--- config.mk ---
export PLATFORM = ihp-sg13g2
export DESIGN_NAME = mux_arbiter
export DESIGN_NICKNAME = d
export VERILOG_FILES = /design/src/rtl/mux_arbiter.sv
export SDC_FILE = /design/constraint.sdc
export NUM_CORES = 1
export LEC_CHECK = 0
export ABC_AREA = 0
export ABC_CLOCK_PERIOD_IN_PS = 1000
export BUFFER_PORTS_ARGS = -buffer_cell sg13g2_buf_1
export CELL_PAD_IN_SITES_DETAIL_PLACEMENT = 1
export CELL_PAD_IN_SITES_GLOBAL_PLACEMENT = 1
export CORE_AREA = 18 18 81 84
export DETAILED_ROUTE_END_ITERATION = 12
export DIE_AREA = 0 0 99 102
export PLACE_DENSITY_LB_ADDON = 0.25
export SYNTH_ARGS = -nofsm -noshare
export SYNTH_HDL_FRONTEND = slang
export SYNTH_SLANG_ARGS = --single-unit
--- constraint.sdc ---
create_clock -name clk -period 1 [get_ports clk]
set_clock_uncertainty 0.05 [all_clocks]
set_input_delay 0.25 -clock clk [delete_from_list [all_inputs] [get_ports clk]]
set_output_delay 0.25 -clock clk [all_outputs]
set_load 0.02 [all_outputs]
--- src/rtl/mux_arbiter.sv ---
// mux_arbiter: round-robin owner of a 2:1 mux select line shared by two
// requesters (X and Y). A grant is held for a whole burst (closed by last)
// and beats are registered into a one-entry output stage with valid/ready.
// Optional feature: define MUX_ARB_BURST_LIMIT_EN to force rotation after
// BURST_MAX beats when the other requester is waiting.
//
// Handshake: a beat moves from a requester when gnt_* & req_* are both high
// at a rising edge; a beat leaves m when m_valid & m_ready are both high at a
// rising edge. gnt_* already includes output-stage space, so it acts as the
// requester's ready.
module mux_arbiter #(
  parameter int W         = 2,
  parameter int BURST_MAX = 4
) (
  input  logic         clk,
  input  logic         rst,
  input  logic         req_x,
  input  logic [W-1:0] data_x,
  input  logic         last_x,
  output logic         gnt_x,
  input  logic         req_y,
  input  logic [W-1:0] data_y,
  input  logic         last_y,
  output logic         gnt_y,
  output logic         sel,
  output logic [W-1:0] m,
  output logic         m_valid,
  input  logic         m_ready
);

  typedef enum logic [1:0] {
    IDLE    = 2'd0,
    GRANT_X = 2'd1,
    GRANT_Y = 2'd2
  } state_e;

  localparam int CW = $clog2(BURST_MAX + 1);
  localparam logic [CW-1:0] CNT_MAX = CW'(BURST_MAX);
  localparam logic [CW-1:0] CNT_ONE = CW'(1);
`ifdef MUX_ARB_BURST_LIMIT_EN
  localparam logic [CW-1:0] CNT_LAST = CW'(BURST_MAX - 1);
`endif

  state_e        state_q, state_d;
  logic          ptr_q, ptr_d;      // last owner released: 0 = X, 1 = Y
  logic          sel_q, sel_d;
  logic [CW-1:0] cnt_q, cnt_d;      // accepted beats in current grant
  logic [W-1:0]  m_q, m_d;
  logic          m_valid_q, m_valid_d;

  logic space;
  logic acc_x, acc_y;
  logic release_own;
  logic lim_hit;

  assign space   = !m_valid_q | m_ready;
  assign gnt_x   = (state_q == GRANT_X) & space;
  assign gnt_y   = (state_q == GRANT_Y) & space;
  assign acc_x   = gnt_x & req_x;
  assign acc_y   = gnt_y & req_y;
  assign sel     = sel_q;
  assign m       = m_q;
  assign m_valid = m_valid_q;

  // Next-state, round-robin pointer, select and beat counter.
  always_comb begin
    state_d     = state_q;
    ptr_d       = ptr_q;
    sel_d       = sel_q;
    cnt_d       = cnt_q;
    release_own = 1'b0;
    lim_hit     = 1'b0;
    case (state_q)
      IDLE: begin
        // ptr_q == 1 means Y was served last, so X wins a tie.
        if (req_x && (!req_y || ptr_q)) state_d = GRANT_X;
        else if (req_y)                 state_d = GRANT_Y;
      end
      GRANT_X: begin
`ifdef MUX_ARB_BURST_LIMIT_EN
        lim_hit = acc_x & req_y & (cnt_q >= CNT_LAST);
`endif
        release_own = !req_x | (acc_x & last_x) | lim_hit;
        if (release_own) begin
          ptr_d   = 1'b0;
          state_d = req_y ? GRANT_Y : IDLE;
        end
      end
      GRANT_Y: begin
`ifdef MUX_ARB_BURST_LIMIT_EN
        lim_hit = acc_y & req_x & (cnt_q >= CNT_LAST);
`endif
        release_own = !req_y | (acc_y & last_y) | lim_hit;
        if (release_own) begin
          ptr_d   = 1'b1;
          state_d = req_x ? GRANT_X : IDLE;
        end
      end
      default: state_d = IDLE;
    endcase

    // Counter clears on release and saturates at BURST_MAX otherwise.
    if (release_own)                            cnt_d = '0;
    else if ((acc_x | acc_y) && cnt_q != CNT_MAX) cnt_d = cnt_q + CNT_ONE;

    // Select follows the owner; it holds its last value through IDLE.
    case (state_d)
      GRANT_X: sel_d = 1'b0;
      GRANT_Y: sel_d = 1'b1;
      default: sel_d = sel_q;
    endcase
  end

  // One-entry output stage: accept replaces (and drains) the held beat.
  always_comb begin
    m_d       = m_q;
    m_valid_d = m_valid_q;
    if (acc_x | acc_y) begin
      m_d       = sel_q ? data_y : data_x;
      m_valid_d = 1'b1;
    end else if (m_ready) begin
      m_valid_d = 1'b0;
    end
  end

  // State and datapath registers with synchronous reset.
  always_ff @(posedge clk) begin
    if (rst) begin
      state_q   <= IDLE;
      ptr_q     <= 1'b1;
      sel_q     <= 1'b0;
      cnt_q     <= '0;
      m_q       <= '0;
      m_valid_q <= 1'b0;
    end else begin
      state_q   <= state_d;
      ptr_q     <= ptr_d;
      sel_q     <= sel_d;
      cnt_q     <= cnt_d;
      m_q       <= m_d;
      m_valid_q <= m_valid_d;
    end
  end

endmodule

==> impl.org, run 1 <==
** Worst setup path
- Highest cell delay on the worst timing path :: ~0.14 ns
- The number of cells on the worst reg-to-reg path is 5.
- Critical Path Source Type :: input pin
- Worst reg-to-reg setup slack :: ~0.070 ns
- Critical register-to-register path endpoint :: sel
- At the worst endpoint, the required time is about 0.70 ns.
- Of all nets on the critical path, the largest fanout is 3.
- Crit Reg-Reg Startpoint :: state_q[1]
- Data arrival time of the worst path :: 0.65 ns
- The critical path goes through buf_1 > nand2b_2 > and3_1 > buf_8.
- The worst setup path is of the input pin to output port kind.
- The slowest stage of the critical path is the sg13g2_and3_1 cell.
- CP endpoint kind :: output port

** Power and ir drop
- Summing internal, switching and leakage power gives 0.663 mW.
- Cell Int Power :: between 0.5 and 0.6 mW
- Power density of the placed cells :: between 600 and 700 mW/mm^2
- Reg power frac :: a little over three fifths
- VDD sags by at most 3.81 mV.
- Leakage :: about 180 nW
- Switching power :: approximately 0.14 mW
- The clock network accounts for 19.8% of the total power.
- Combinational share of power :: between 10% and 20%
- In this run switching power makes up 21.3% of total power.

** Run status
- Outcome :: completed

** Clocking
- Count of H-tree levels built during CTS :: 1
- Number of hold-repair buffers added at the cts stage :: 0
- Counting every sink on the clock net gives 7.
- Number of CTS-inserted buffers :: 3
- TritonCTS built the clock tree.
- Counting along the longest clock path gives a buffer depth of 2.
- Root buffer cell :: sg13g2_buf_2
- Worst-path clk slew :: 0.05 ns
- Clock latency on the worst-skew pair, taken at its later pin, is about 0.15 ns.

** Floorplanning
- Die Width :: roughly 99 um
- Height of the die :: a little over 100 um
- Die Footprint :: 0.0101 sq mm
- In this run the standard cell core region covers between 0.004 and 0.005 sq mm.
- Boundary pin count :: 17
- The design received a total of 0 well taps at floorplan.
- Number of core rows :: 17
- For this configuration, the core starts out at a cell density of approximately a fifth.

** Timing
- Across all hold checks on the routed design, the worst slack comes to about 0.27 ns.
- The count of pins over their slew limit was 0.
- Headroom to the max-slew limit came out at a little over nine tenths.
- Highest achievable clock rate :: roughly 1100 MHz
- Setup violations remaining at the end of the flow were counted as 0.
- Setup repair after global routing could not meet its margin everywhere.
- The routed design could run at a clock period as short as 0.946 ns.
- Pin slew with the least headroom to its limit :: 0.146 ns
- Number of max-fanout violations in the final report :: 0
- Post-route fraction of the period consumed by the critical path :: a little over nine tenths
- Final count of hold timing violations :: 0

** Run
- Max cap viols :: 0

** Placement
- GPL Wtd Cong :: 0.532
- Total of buffers placed on input and output ports :: 16
- After legalization and detailed placement, the total HPWL measured 1.59 mm.

** Yosys
- Of the total synthesized cell area, the portion taken by XOR and XNOR cells is 0%.
- Synthesis produced 55 cells.
- After synthesis, the largest family of logic cells by area is simple AND/OR/NAND/NOR gates.
- The cell area that synthesis handed to floorplanning was between 800 and 900 sq um.
- Simple-gate share of the synthesized area :: 35.7%
- Mean instance size in the synthesized netlist :: between 10 and 15 sq um
- Summing the areas of all compound-gate instances in the mapped netlist gives between 10% and 20% of the synthesized area.
- Multiplexer cells account for 0% of the synthesized area.
- For this run, the number of Yosys warnings is 1.
- After synthesis, flip-flops and latches occupy between 40% and 50% of the total area.
- The netlist uses 17 different library cells.
- Counting flops and latches in the post-synthesis netlist gives 7.

** Final layout
- Fill cell total of the finished layout :: 321
- Of the cells placed in the final design, the portion with a size suffix greater than 1 is roughly an eighth.
- Multi-input combinational cell area :: around 430 sq um
- Number of inserted diodes :: 0
- P&R area growth vs syn :: 33.9%
- Count of nets after finishing :: 100
- Register cell area after layout :: about 350 sq um

** Worst hold path
- The path class of the tightest hold or removal check is flip-flop to flip-flop.
- Min-Delay Endpoint :: m[1]
- In this run the most critical hold path is launched from m[1].
- The worst hold path passes through 2 cells.

** GRT
- Overflow after GRT :: 0
- Entering global routing, the biggest net connects 9 pins.
- Initial antenna violation count :: 0
- Across every metal layer, demand over resource in global routing totals under 10%.
- Global-route wire length before repair :: 3.18 mm
- Number of global-route vias before repair :: roughly 520

** Drt
- After detailed routing, the average wire length per cell comes to 21.7 um.
- Number of detailed-routing iterations run before antenna repair :: 4
- Antenna Nets Post-Route :: 0
- Final wirelength :: around 1.9 mm
- The first routing iteration left 20 violations.
- For this run, design rule violations remaining after detail routing come to 0.
- After detailed routing, the number of vias per cell comes to 5.25.
- Via count :: ~460
==> cells in the final DEF, fill, tap and decap left out <==
cell type | netlist | layout
sg13g2_nor2_1 | 3 | 3
sg13g2_tiehi | 1 | 7
sg13g2_a221oi_1 | 2 | 2
sg13g2_buf_1 | 0 | 20
sg13g2_nor2b_1 | 6 | 5
sg13g2_or2_1 | 1 | 1
sg13g2_and4_1 | 1 | 1
sg13g2_nand2_1 | 3 | 3
sg13g2_nand2b_1 | 4 | 4
sg13g2_buf_2 | 0 | 5
sg13g2_nor3_1 | 2 | 2
sg13g2_and2_1 | 5 | 5
sg13g2_nand2b_2 | 1 | 1
sg13g2_nor2b_2 | 0 | 1
sg13g2_buf_8 | 0 | 1
sg13g2_inv_1 | 4 | 5
sg13g2_nand3b_1 | 3 | 3
sg13g2_and3_1 | 1 | 1
sg13g2_dfrbpq_2 | 0 | 3
sg13g2_a21o_1 | 4 | 4
sg13g2_a21oi_1 | 7 | 7
sg13g2_dfrbpq_1 | 7 | 4
==> cell families after synthesis <==
logic type	count (synthesis)
buffers and inverters	4
other	1
DFF	7
AOI/OAI and AO/OA	13
and+or+nand+nor	30
==> flip-flops by register name (all words and copies together) (netlist names) <==
register	cells
ptr_q	1
m_valid	1
sel	1
m	2
state_q	2
==> synth_stat cells <==
cell             number  share of area, %
sg13g2_a21o_1         4               6.3
sg13g2_nand3b_1       3               4.8
sg13g2_nor2_1         3               2.7
sg13g2_tiehi          1              0.90
sg13g2_inv_1          4               2.7
sg13g2_nor2b_1        6               6.8
sg13g2_and4_1         1               1.8
sg13g2_a221oi_1       2               3.6
sg13g2_and3_1         1               1.6
sg13g2_nand2b_2       1               1.8
sg13g2_dfrbpq_1       7                43
sg13g2_and2_1         5               5.7
sg13g2_or2_1          1               1.1
sg13g2_nor3_1         2               2.3
sg13g2_nand2_1        3               2.7
sg13g2_nand2b_1       4               4.5
sg13g2_a21oi_1        7               7.9
==> critical path: cells and delay by family <==
kind,cells,cell delay [ns]
AND/OR/NAND/NOR,2,0.24
buffers and inverters,2,0.16
==> through the flow <==
step           instances  area (sq um)  util (%)  setup TNS [ns]  setup slack (ns)
5_1_grt               88          1070      26.8        -0.00339          -0.00271
3_5_place_dp          81           992      24.8         -0.0974           -0.0761
2_1_floorplan         61           846         -               0             0.121
6_report              88          1070      26.8               0            0.0538
3_3_place_gp          81           992      24.8         -0.0977           -0.0737
4_1_cts               85          1030      25.7               0           0.00693
==> repair_timing <==
item	in CTS	in global routing
endpoints found under the setup margin	2	2
setup buffers	0	3
resized for setup	2	5
pin swaps	0	1
==> power groups by stage <==
stage          sequential, mW  combinational [mW]  clock (mW)
6_report                0.416               0.116       0.131
5_1_grt                 0.417               0.131       0.154
4_1_cts                 0.414               0.109       0.137
3_5_place_dp            0.419               0.108           0
3_3_place_gp            0.419               0.106           0
2_1_floorplan           0.424              0.0593           0
==> worst max-delay path by stage <==
| stage | startpoint | endpoint | depth (start not counted) |
|---|---|---|---|
| 2_1_floorplan | m_ready | sel | 4 |
| 3_3_place_gp | req_y | sel | 5 |
| 3_5_place_dp | req_y | sel | 5 |
| 4_1_cts | m_valid | gnt_x | 3 |
| 5_1_grt | state_q[1] | gnt_x | 3 |
| 6_report | m_ready | gnt_y | 4 |
==> layer usage <==
| layer | vias to the layer above | GRT usage (%) | wire [um] |
|---|---|---|---|
| Metal1 | 252 | - | - |
| Metal2 | 205 | 7.38 | 977 |
| Metal3 | 5 | 4.79 | 921 |
| Metal4 | 0 | 0 | 14 |
| Metal5 | - | 0 | 0 |
==> layout make-up <==
type / count / share of cell area [%]
Clock buffer: 3 / 2.53
Clock inverter: 1 / 0.507
Inverter: 4 / 2.03
Multi-Input combinational cell: 43 / 40.4
Sequential cell: 7 / 32.4
Tie cell: 7 / 4.73
Timing Repair Buffer: 23 / 17.4
No activity file was read; power rests on OpenSTA's default activity.
==> run 2: changes to the inputs <==
PLACE_DENSITY = 0.46   (was not set)
PLACE_DENSITY_LB_ADDON = not set   (was 0.25)
==> run 2 against run 1 <==
- sequential cell count unchanged
- clock power about the same
- count of clock-buffer cells in the layout unchanged
- die area unchanged
- largest cell class unchanged
==> impl.org, run 2 (synthesis results as in run 1) <==
** GRT
- The first global-routing pass estimated about 3.2 mm of wire.
- Number of global-route vias before repair :: a little over 500
- Global-route usage over all layers :: under 10%
- Initial antenna violation count :: 0
- Entering global routing, the biggest net connects 9 pins.
- For this run the aggregate overflow at the end of global routing stands at 0.

** Final layout
- Relative to the synthesized area, the layout overhead comes to 38.0%.
- Fraction of final layout cells sized beyond drive strength 1 :: ~13%
- The net count of the finished layout is about 110.
- Most frequent cells in the layout :: sg13g2_buf_1, sg13g2_a21oi_1, sg13g2_tiehi
- 0 antenna diodes ended up in the layout.
- The library cell used most frequently in the layout, excluding fill and tap cells, is sg13g2_buf_1.
- With fillers left out, the area of the finished cells amounts to 0.00111 sq mm.
- Number of cells in the finished layout apart from fillers :: 94

** Clocking
- TritonCTS built the clock tree.
- Later-pin clock latency in the skew report :: between 0.15 and 0.2 ns
- CTS built an H-tree with a depth of 1.
- Worst-path clk slew :: ~0.05 ns
- In this run the deepest clock path goes through 2 buffers.
- The tree is rooted in a sg13g2_buf_2.
- In this run, CTS created clock tree buffers numbering 3.
- Total clock sinks :: 7
- After clock tree synthesis, the flow added hold-fix buffers numbering 0.

** Run status
- Outcome :: completed

** Timing
- Static timing analysis puts the maximum clock frequency at 1060 MHz.
- Post-route fraction of the period consumed by the critical path :: between 90% and 100%
- Number of max-fanout violations in the final report :: 0
- For the pin with the worst max-slew slack, the measured transition is roughly 0.14 ns.
- Final count of hold timing violations :: 0
- Total count of max-transition violations in the final report :: 0
- Setup total negative slack on the finished layout was measured at 0 ns.
- Setup slack closes at 0.0597 ns.
- Final setup violation count :: 0
- Setup repair after global routing left no endpoint under its margin.
- Worst-case headroom to the max-slew limit :: between 90 and 100%
- Post-layout minimum cycle time :: around 0.94 ns

** Power and ir drop
- Dividing total power by cell area gives a power density of 602 mW/mm^2.
- The completed layout was analyzed and its total power is between 0.6 and 0.7 mW.
- Of the total power, combinational logic draws 17.6%.
- In this run switching power makes up 21.5% of total power.
- Maximum resistive drop on vdd :: about 2.2 mV
- Cell Int Power :: 0.523 mW
- The analysis attributes to cell leakage a power of between 150 and 200 nW.
- Per report_power, the sequential group accounts for 62.3% of the total.
- The clock network burns about a fifth of the power.
- Summed over all nets, the switching power comes to between 0.1 and 0.15 mW.

** Worst setup path
- CP endpoint kind :: output port
- At the worst endpoint, the required time is ~0.70 ns.
- Data arrival time of the worst path :: between 0.6 and 0.7 ns
- Critical path peak fanout :: 5
- The most critical setup path has its startpoint at state_q[0].
- The worst setup path is of the flip-flop to output port kind.
- Critical Path Source Type :: flip-flop
- The worst register-to-register path begins at state_q[1].

** Worst hold path
- HP Class :: input pin to flip-flop
- Worst min-delay path startpoint :: rst

** Drt
- Metal2 layer wirelength in the final routing :: 1.04 mm
- Drc violations :: 0
- After detailed routing, the average wire length per cell comes to about 20 um.
- Final wirelength :: ~1.9 mm
- After the first detailed-routing iteration, the DRC count stood at 10.
- Sum of Metal4 wire segment lengths after detailed routing :: 0 um
- Using the TritonRoute via totals, the vias-per-cell ratio works out to ~4.9.
- The detail route stage leaves a number of antenna-violating nets equal to 0.
- Before antenna repair, the detailed router went through 2 iterations.
- Via count :: roughly 460
- The routed design uses 844 um of Metal3 wire.

** Floorplanning
- Core Area :: ~0.004 sq mm
- For this configuration, the core starts out at a cell density of about a fifth.
- Die Footprint :: a little over 0.01 sq mm
- The die is between 100 and 150 um tall.
- Number of core rows :: 17
- Tap insertion was completed with 0 tapcells.
- The floorplan step set the die width to 99 um.
- Boundary pin count :: 17

** Placement
- Placed inst area :: 1000 sq um
- Worst setup slack before clock tree synthesis :: -0.0538 ns
- Port buffering added 16 buffers.
- GPL Wtd Cong :: slightly below 0.5
- Instance count after placement with tap cells included :: 82
- Summed over all nets, the half-perimeter wirelength after detailed placement is ~1.5 mm.

** Run
- Max-cap violations in this run came to 0.
run 2: metrics by stage:
stage          utilization [%]  hold slack (ns)
4_1_cts                   25.9            0.266
3_3_place_gp              24.9            0.251
6_report                  27.6            0.261
5_1_grt                   27.6            0.285
3_5_place_dp              24.9            0.255
2_1_floorplan                -            0.249
run 2: critical path, cell delays in order (launching register included):
cell,delay (ns)
sg13g2_dfrbpq_2,0.21
sg13g2_inv_1,0.06
sg13g2_and3_1,0.12
sg13g2_buf_2,0.10
run 2: area by class of cell:
| cell class | instances | area (sq um) |
|---|---|---|
| multi-input cells | 43 | 437 |
| inverters | 4 | 21.8 |
| fillers | 331 | 2900 |
| repair buffers | 29 | 216 |
| tie cells | 7 | 50.8 |
| clock inverters | 1 | 5.44 |
| clock buffers | 3 | 27.2 |
| flip-flops and latches | 7 | 348 |
run 2: repair_timing:
item | in CTS | in global routing
hold endpoints to repair | 0 | 0
pin swaps | 0 | 0
resized for setup | 4 | 3
setup endpoints to repair | 2 | 2
setup buffers | 0 | 8
run 2: per-layer routing:
layer   up-vias  GRT usage, %  part of all wire, %
Metal1      263             -                    -
Metal2      198          8.13                   55
Metal3        0          4.38                   45
Metal4        0             0                    0
Metal5        -             0                    0
run 2: power by group through the flow:
stage	Sequential (mW)	Clock, mW	Combinational (mW)
after floorplan	0.424	0	0.0593
after global placement	0.420	0	0.107
after detailed placement	0.420	0	0.106
after CTS	0.417	0.141	0.108
after global routing	0.417	0.157	0.136
final	0.415	0.134	0.117
run 2: worst paths after layout:
| kind | slack [ns] | to | depth (start not counted) |
|---|---|---|---|
| worst min-delay path | 0.26 | state_q[0] | 2 |
| worst min register to register | 0.26 | m[1] | 2 |
| worst max-delay path | 0.06 | gnt_y | 3 |
| worst max register to register | 0.11 | m[1] | 6 |
==> run 3: changes to the inputs <==
SETUP_SLACK_MARGIN = 0.5   (was not set)
SKIP_CTS_REPAIR_TIMING = 1   (was not set)
==> run 3 against run 2 <==
- final cell count up 2.1%
- hold slack better by 0.030 ns
- sequential cell count unchanged
- global-route usage about the same
- register-to-register slack worse by 0.07 ns
- die area unchanged
- critical endpoint unchanged
- critical path depth up 1
- first-iteration DRC count up 30%
==> impl.org, run 3 (synthesis results as in run 1) <==
** Run status
- Outcome :: completed

** Final layout
- Leaving out fill and tap cells, the most frequent cells in the layout are sg13g2_buf_1, sg13g2_tiehi, sg13g2_buf_8.
- The finished cells cover between 0.001 and 0.0015 sq mm.
- Number of inserted diodes :: 0
- Cells fill roughly a third of the core in the end.
- Most common cell after layout, fill and taps aside :: sg13g2_buf_1
- Count of nets after finishing :: 108
- P&R area growth vs syn :: 59.3%
- Of the cells placed in the final design, the portion with a size suffix greater than 1 is 30.2%.

** GRT
- Global routing consumed, on the Metal2 layer, 7.43% of the routing resources.
- Number of global-route vias before repair :: 510
- Metal4 usage in global routing :: 0%
- The first global-routing pass estimated roughly 3.2 mm of wire.
- Layer with the highest usage after global routing :: Metal2
- Global routing used around 3% of the available tracks across all layers.
- The number of antenna violations at the first check in global routing came to 0.
- Global-route Metal3 utilization :: about 4.9%
- Overflow after GRT :: 0
- Entering global routing, the biggest net connects 9 pins.

** Timing
- Final count of hold timing violations :: 0
- Final setup violation count :: 0
- For the finished layout, the period the worst path requires is between 0.9 and 1 ns.
- For this run, the top clock speed supported by timing is 1030 MHz.
- Across all hold checks on the routed design, the worst slack comes to 0.291 ns.
- Worst-case headroom to the max-slew limit :: 95.1%
- The max-fanout violation count is 0.
- The count of pins over their slew limit is 0.
- Setup repair after global routing could not meet its margin everywhere.
- At the pin with the least slew margin, the transition time is around 0.12 ns.
- Post-route fraction of the period consumed by the critical path :: a little over nine tenths
- Final sum of negative setup slack :: 0 ns

** Power and ir drop
- Leakage :: 169 nW
- Per report_power, the combinational group accounts for 22.8% of the total.
- The share of total power dissipated in the clock network is approximately a fifth.
- Switching share of power :: between 20% and 30%
- Reg power frac :: approximately three fifths
- Dividing total power by cell area gives a power density of between 500 and 600 mW/mm^2.
- Internal power comes to ~0.56 mW.
- Sum of internal, switching and leakage power :: between 0.7 and 0.8 mW
- Switching power :: ~0.16 mW
- Maximum resistive drop on vdd :: around 4.2 mV

** Worst setup path
- For the worst flop-to-flop path, the logic depth is 6.
- Among all stages on the critical path, the largest delay is contributed by sg13g2_and3_1.
- Critical path required time :: about 0.70 ns
- Last element of the critical path :: gnt_y
- The largest single stage delay on the critical path is 0.14 ns.
- The worst setup path is launched from an input pin.
- The critical path is of the input pin to output port type.
- CP cell instances :: buf_1 > nand2b_2 > and3_1 > buf_8
- In this run the worst path has a maximum fanout of 3.
- Data arrival time of the worst path :: approximately 0.67 ns
- In this run the critical register-to-register path is launched from state_q[1].
- The worst setup path is captured at an output port.
- Beginning of the critical path :: m_ready
- Setup slack on the worst reg-to-reg path comes out at 0.04 ns.
- Critical register-to-register path endpoint :: m[1]

** Worst hold path
- Counting instances, the worst hold path has a depth of 1.
- The path class of the tightest hold or removal check is flip-flop to flip-flop.

** Clocking
- Worst-path clk slew :: ~0.06 ns
- Number of CTS-inserted buffers :: 3
- Later-pin clock latency in the skew report :: 0.16 ns
- Root buffer cell :: sg13g2_buf_2
- Total clock sinks :: 7
- Clock tree from TritonCTS :: built
- No sink is reached through more buffers than the 2 on the longest clock path.
- In this run the number of H-tree levels came out at 1.

** Floorplanning
- Number of core rows :: 17
- Boundary pin count :: 17
- Once the floorplan was initialized, standard cells occupied 20.0% of the core.
- The die is about 100 um tall.
- Die Footprint :: between 0.01 and 0.015 sq mm
- Number of tap cells inserted :: 0
- Die Width :: slightly below 100 um
- The region available for standard cell placement spans about 0.004 sq mm.

** Placement
- During placement, the flow inserted port buffers numbering 16.
- Placed inst area :: 0.00101 sq mm
- GPL Wtd Cong :: 0.485
- After legalization and detailed placement, the total HPWL measured between 1.5 and 2 mm.

** Drt
- After detailed routing, the average wire length per cell comes to around 21 um.
- For this run, design rule violations remaining after detail routing come to 0.
- Via/cell ratio :: about 5.1
- Via count :: roughly 500
- After the first detailed-routing iteration, the DRC count stood at 13.
- Wires add up to between 2 and 2.5 mm.
- In this run the remaining antenna-violating nets after routing total 0.
- Number of detailed-routing iterations run before antenna repair :: 2

** Run
- Max cap viols :: 0
-- run 3: cell count changes in the layout (fill, tap and decap cells not counted), sizes merged --
cell / previous run / this run
buf: 32 / 34
-- run 3: cell type report --
class	count	area, sq um
Fill cell	310	2730
Multi-Input combinational cell	43	474
Sequential cell	7	354
Timing Repair Buffer	31	343
Tie cell	7	50.8
Clock buffer	3	27.2
Inverter	4	23.6
Clock inverter	1	5.44
-- run 3: worst min path at each step --
stage               start         end  slack, ns
finish              ptr_q       ptr_q       0.29
floorplan           ptr_q       ptr_q       0.25
detailed placement   m[1]        m[1]       0.26
CTS                  m[1]        m[1]       0.28
global placement     m[0]        m[0]       0.26
global route          rst  state_q[1]       0.31
-- run 3: metrics by stage --
step,cells,worst slack [ns]
after CTS,85,-0.0481
after global placement,81,-0.0870
after detailed placement,81,-0.0842
after global routing,96,-0.0295
after floorplan,61,0.144
final,96,0.0311
-- run 3: metal layers --
metal | vias to the layer above | wire (um)
Metal5 | - | 0
Metal3 | 0 | 966
Metal4 | 0 | 0
Metal2 | 220 | 1070
Metal1 | 267 | -
-- run 3: worst max-delay path, delay by kind of cell --
kind          cells  cell delay [ns]
buf+inv           2             0.16
simple gates      2             0.26
-- run 3: power groups by stage --
stage               sequential [mW]  combinational (mW)  clock, mW
floorplan                     0.426              0.0612          0
global placement              0.422               0.107          0
detailed placement            0.422               0.107          0
CTS                           0.416               0.107      0.141
global route                  0.420               0.181      0.161
finish                        0.419               0.164      0.136
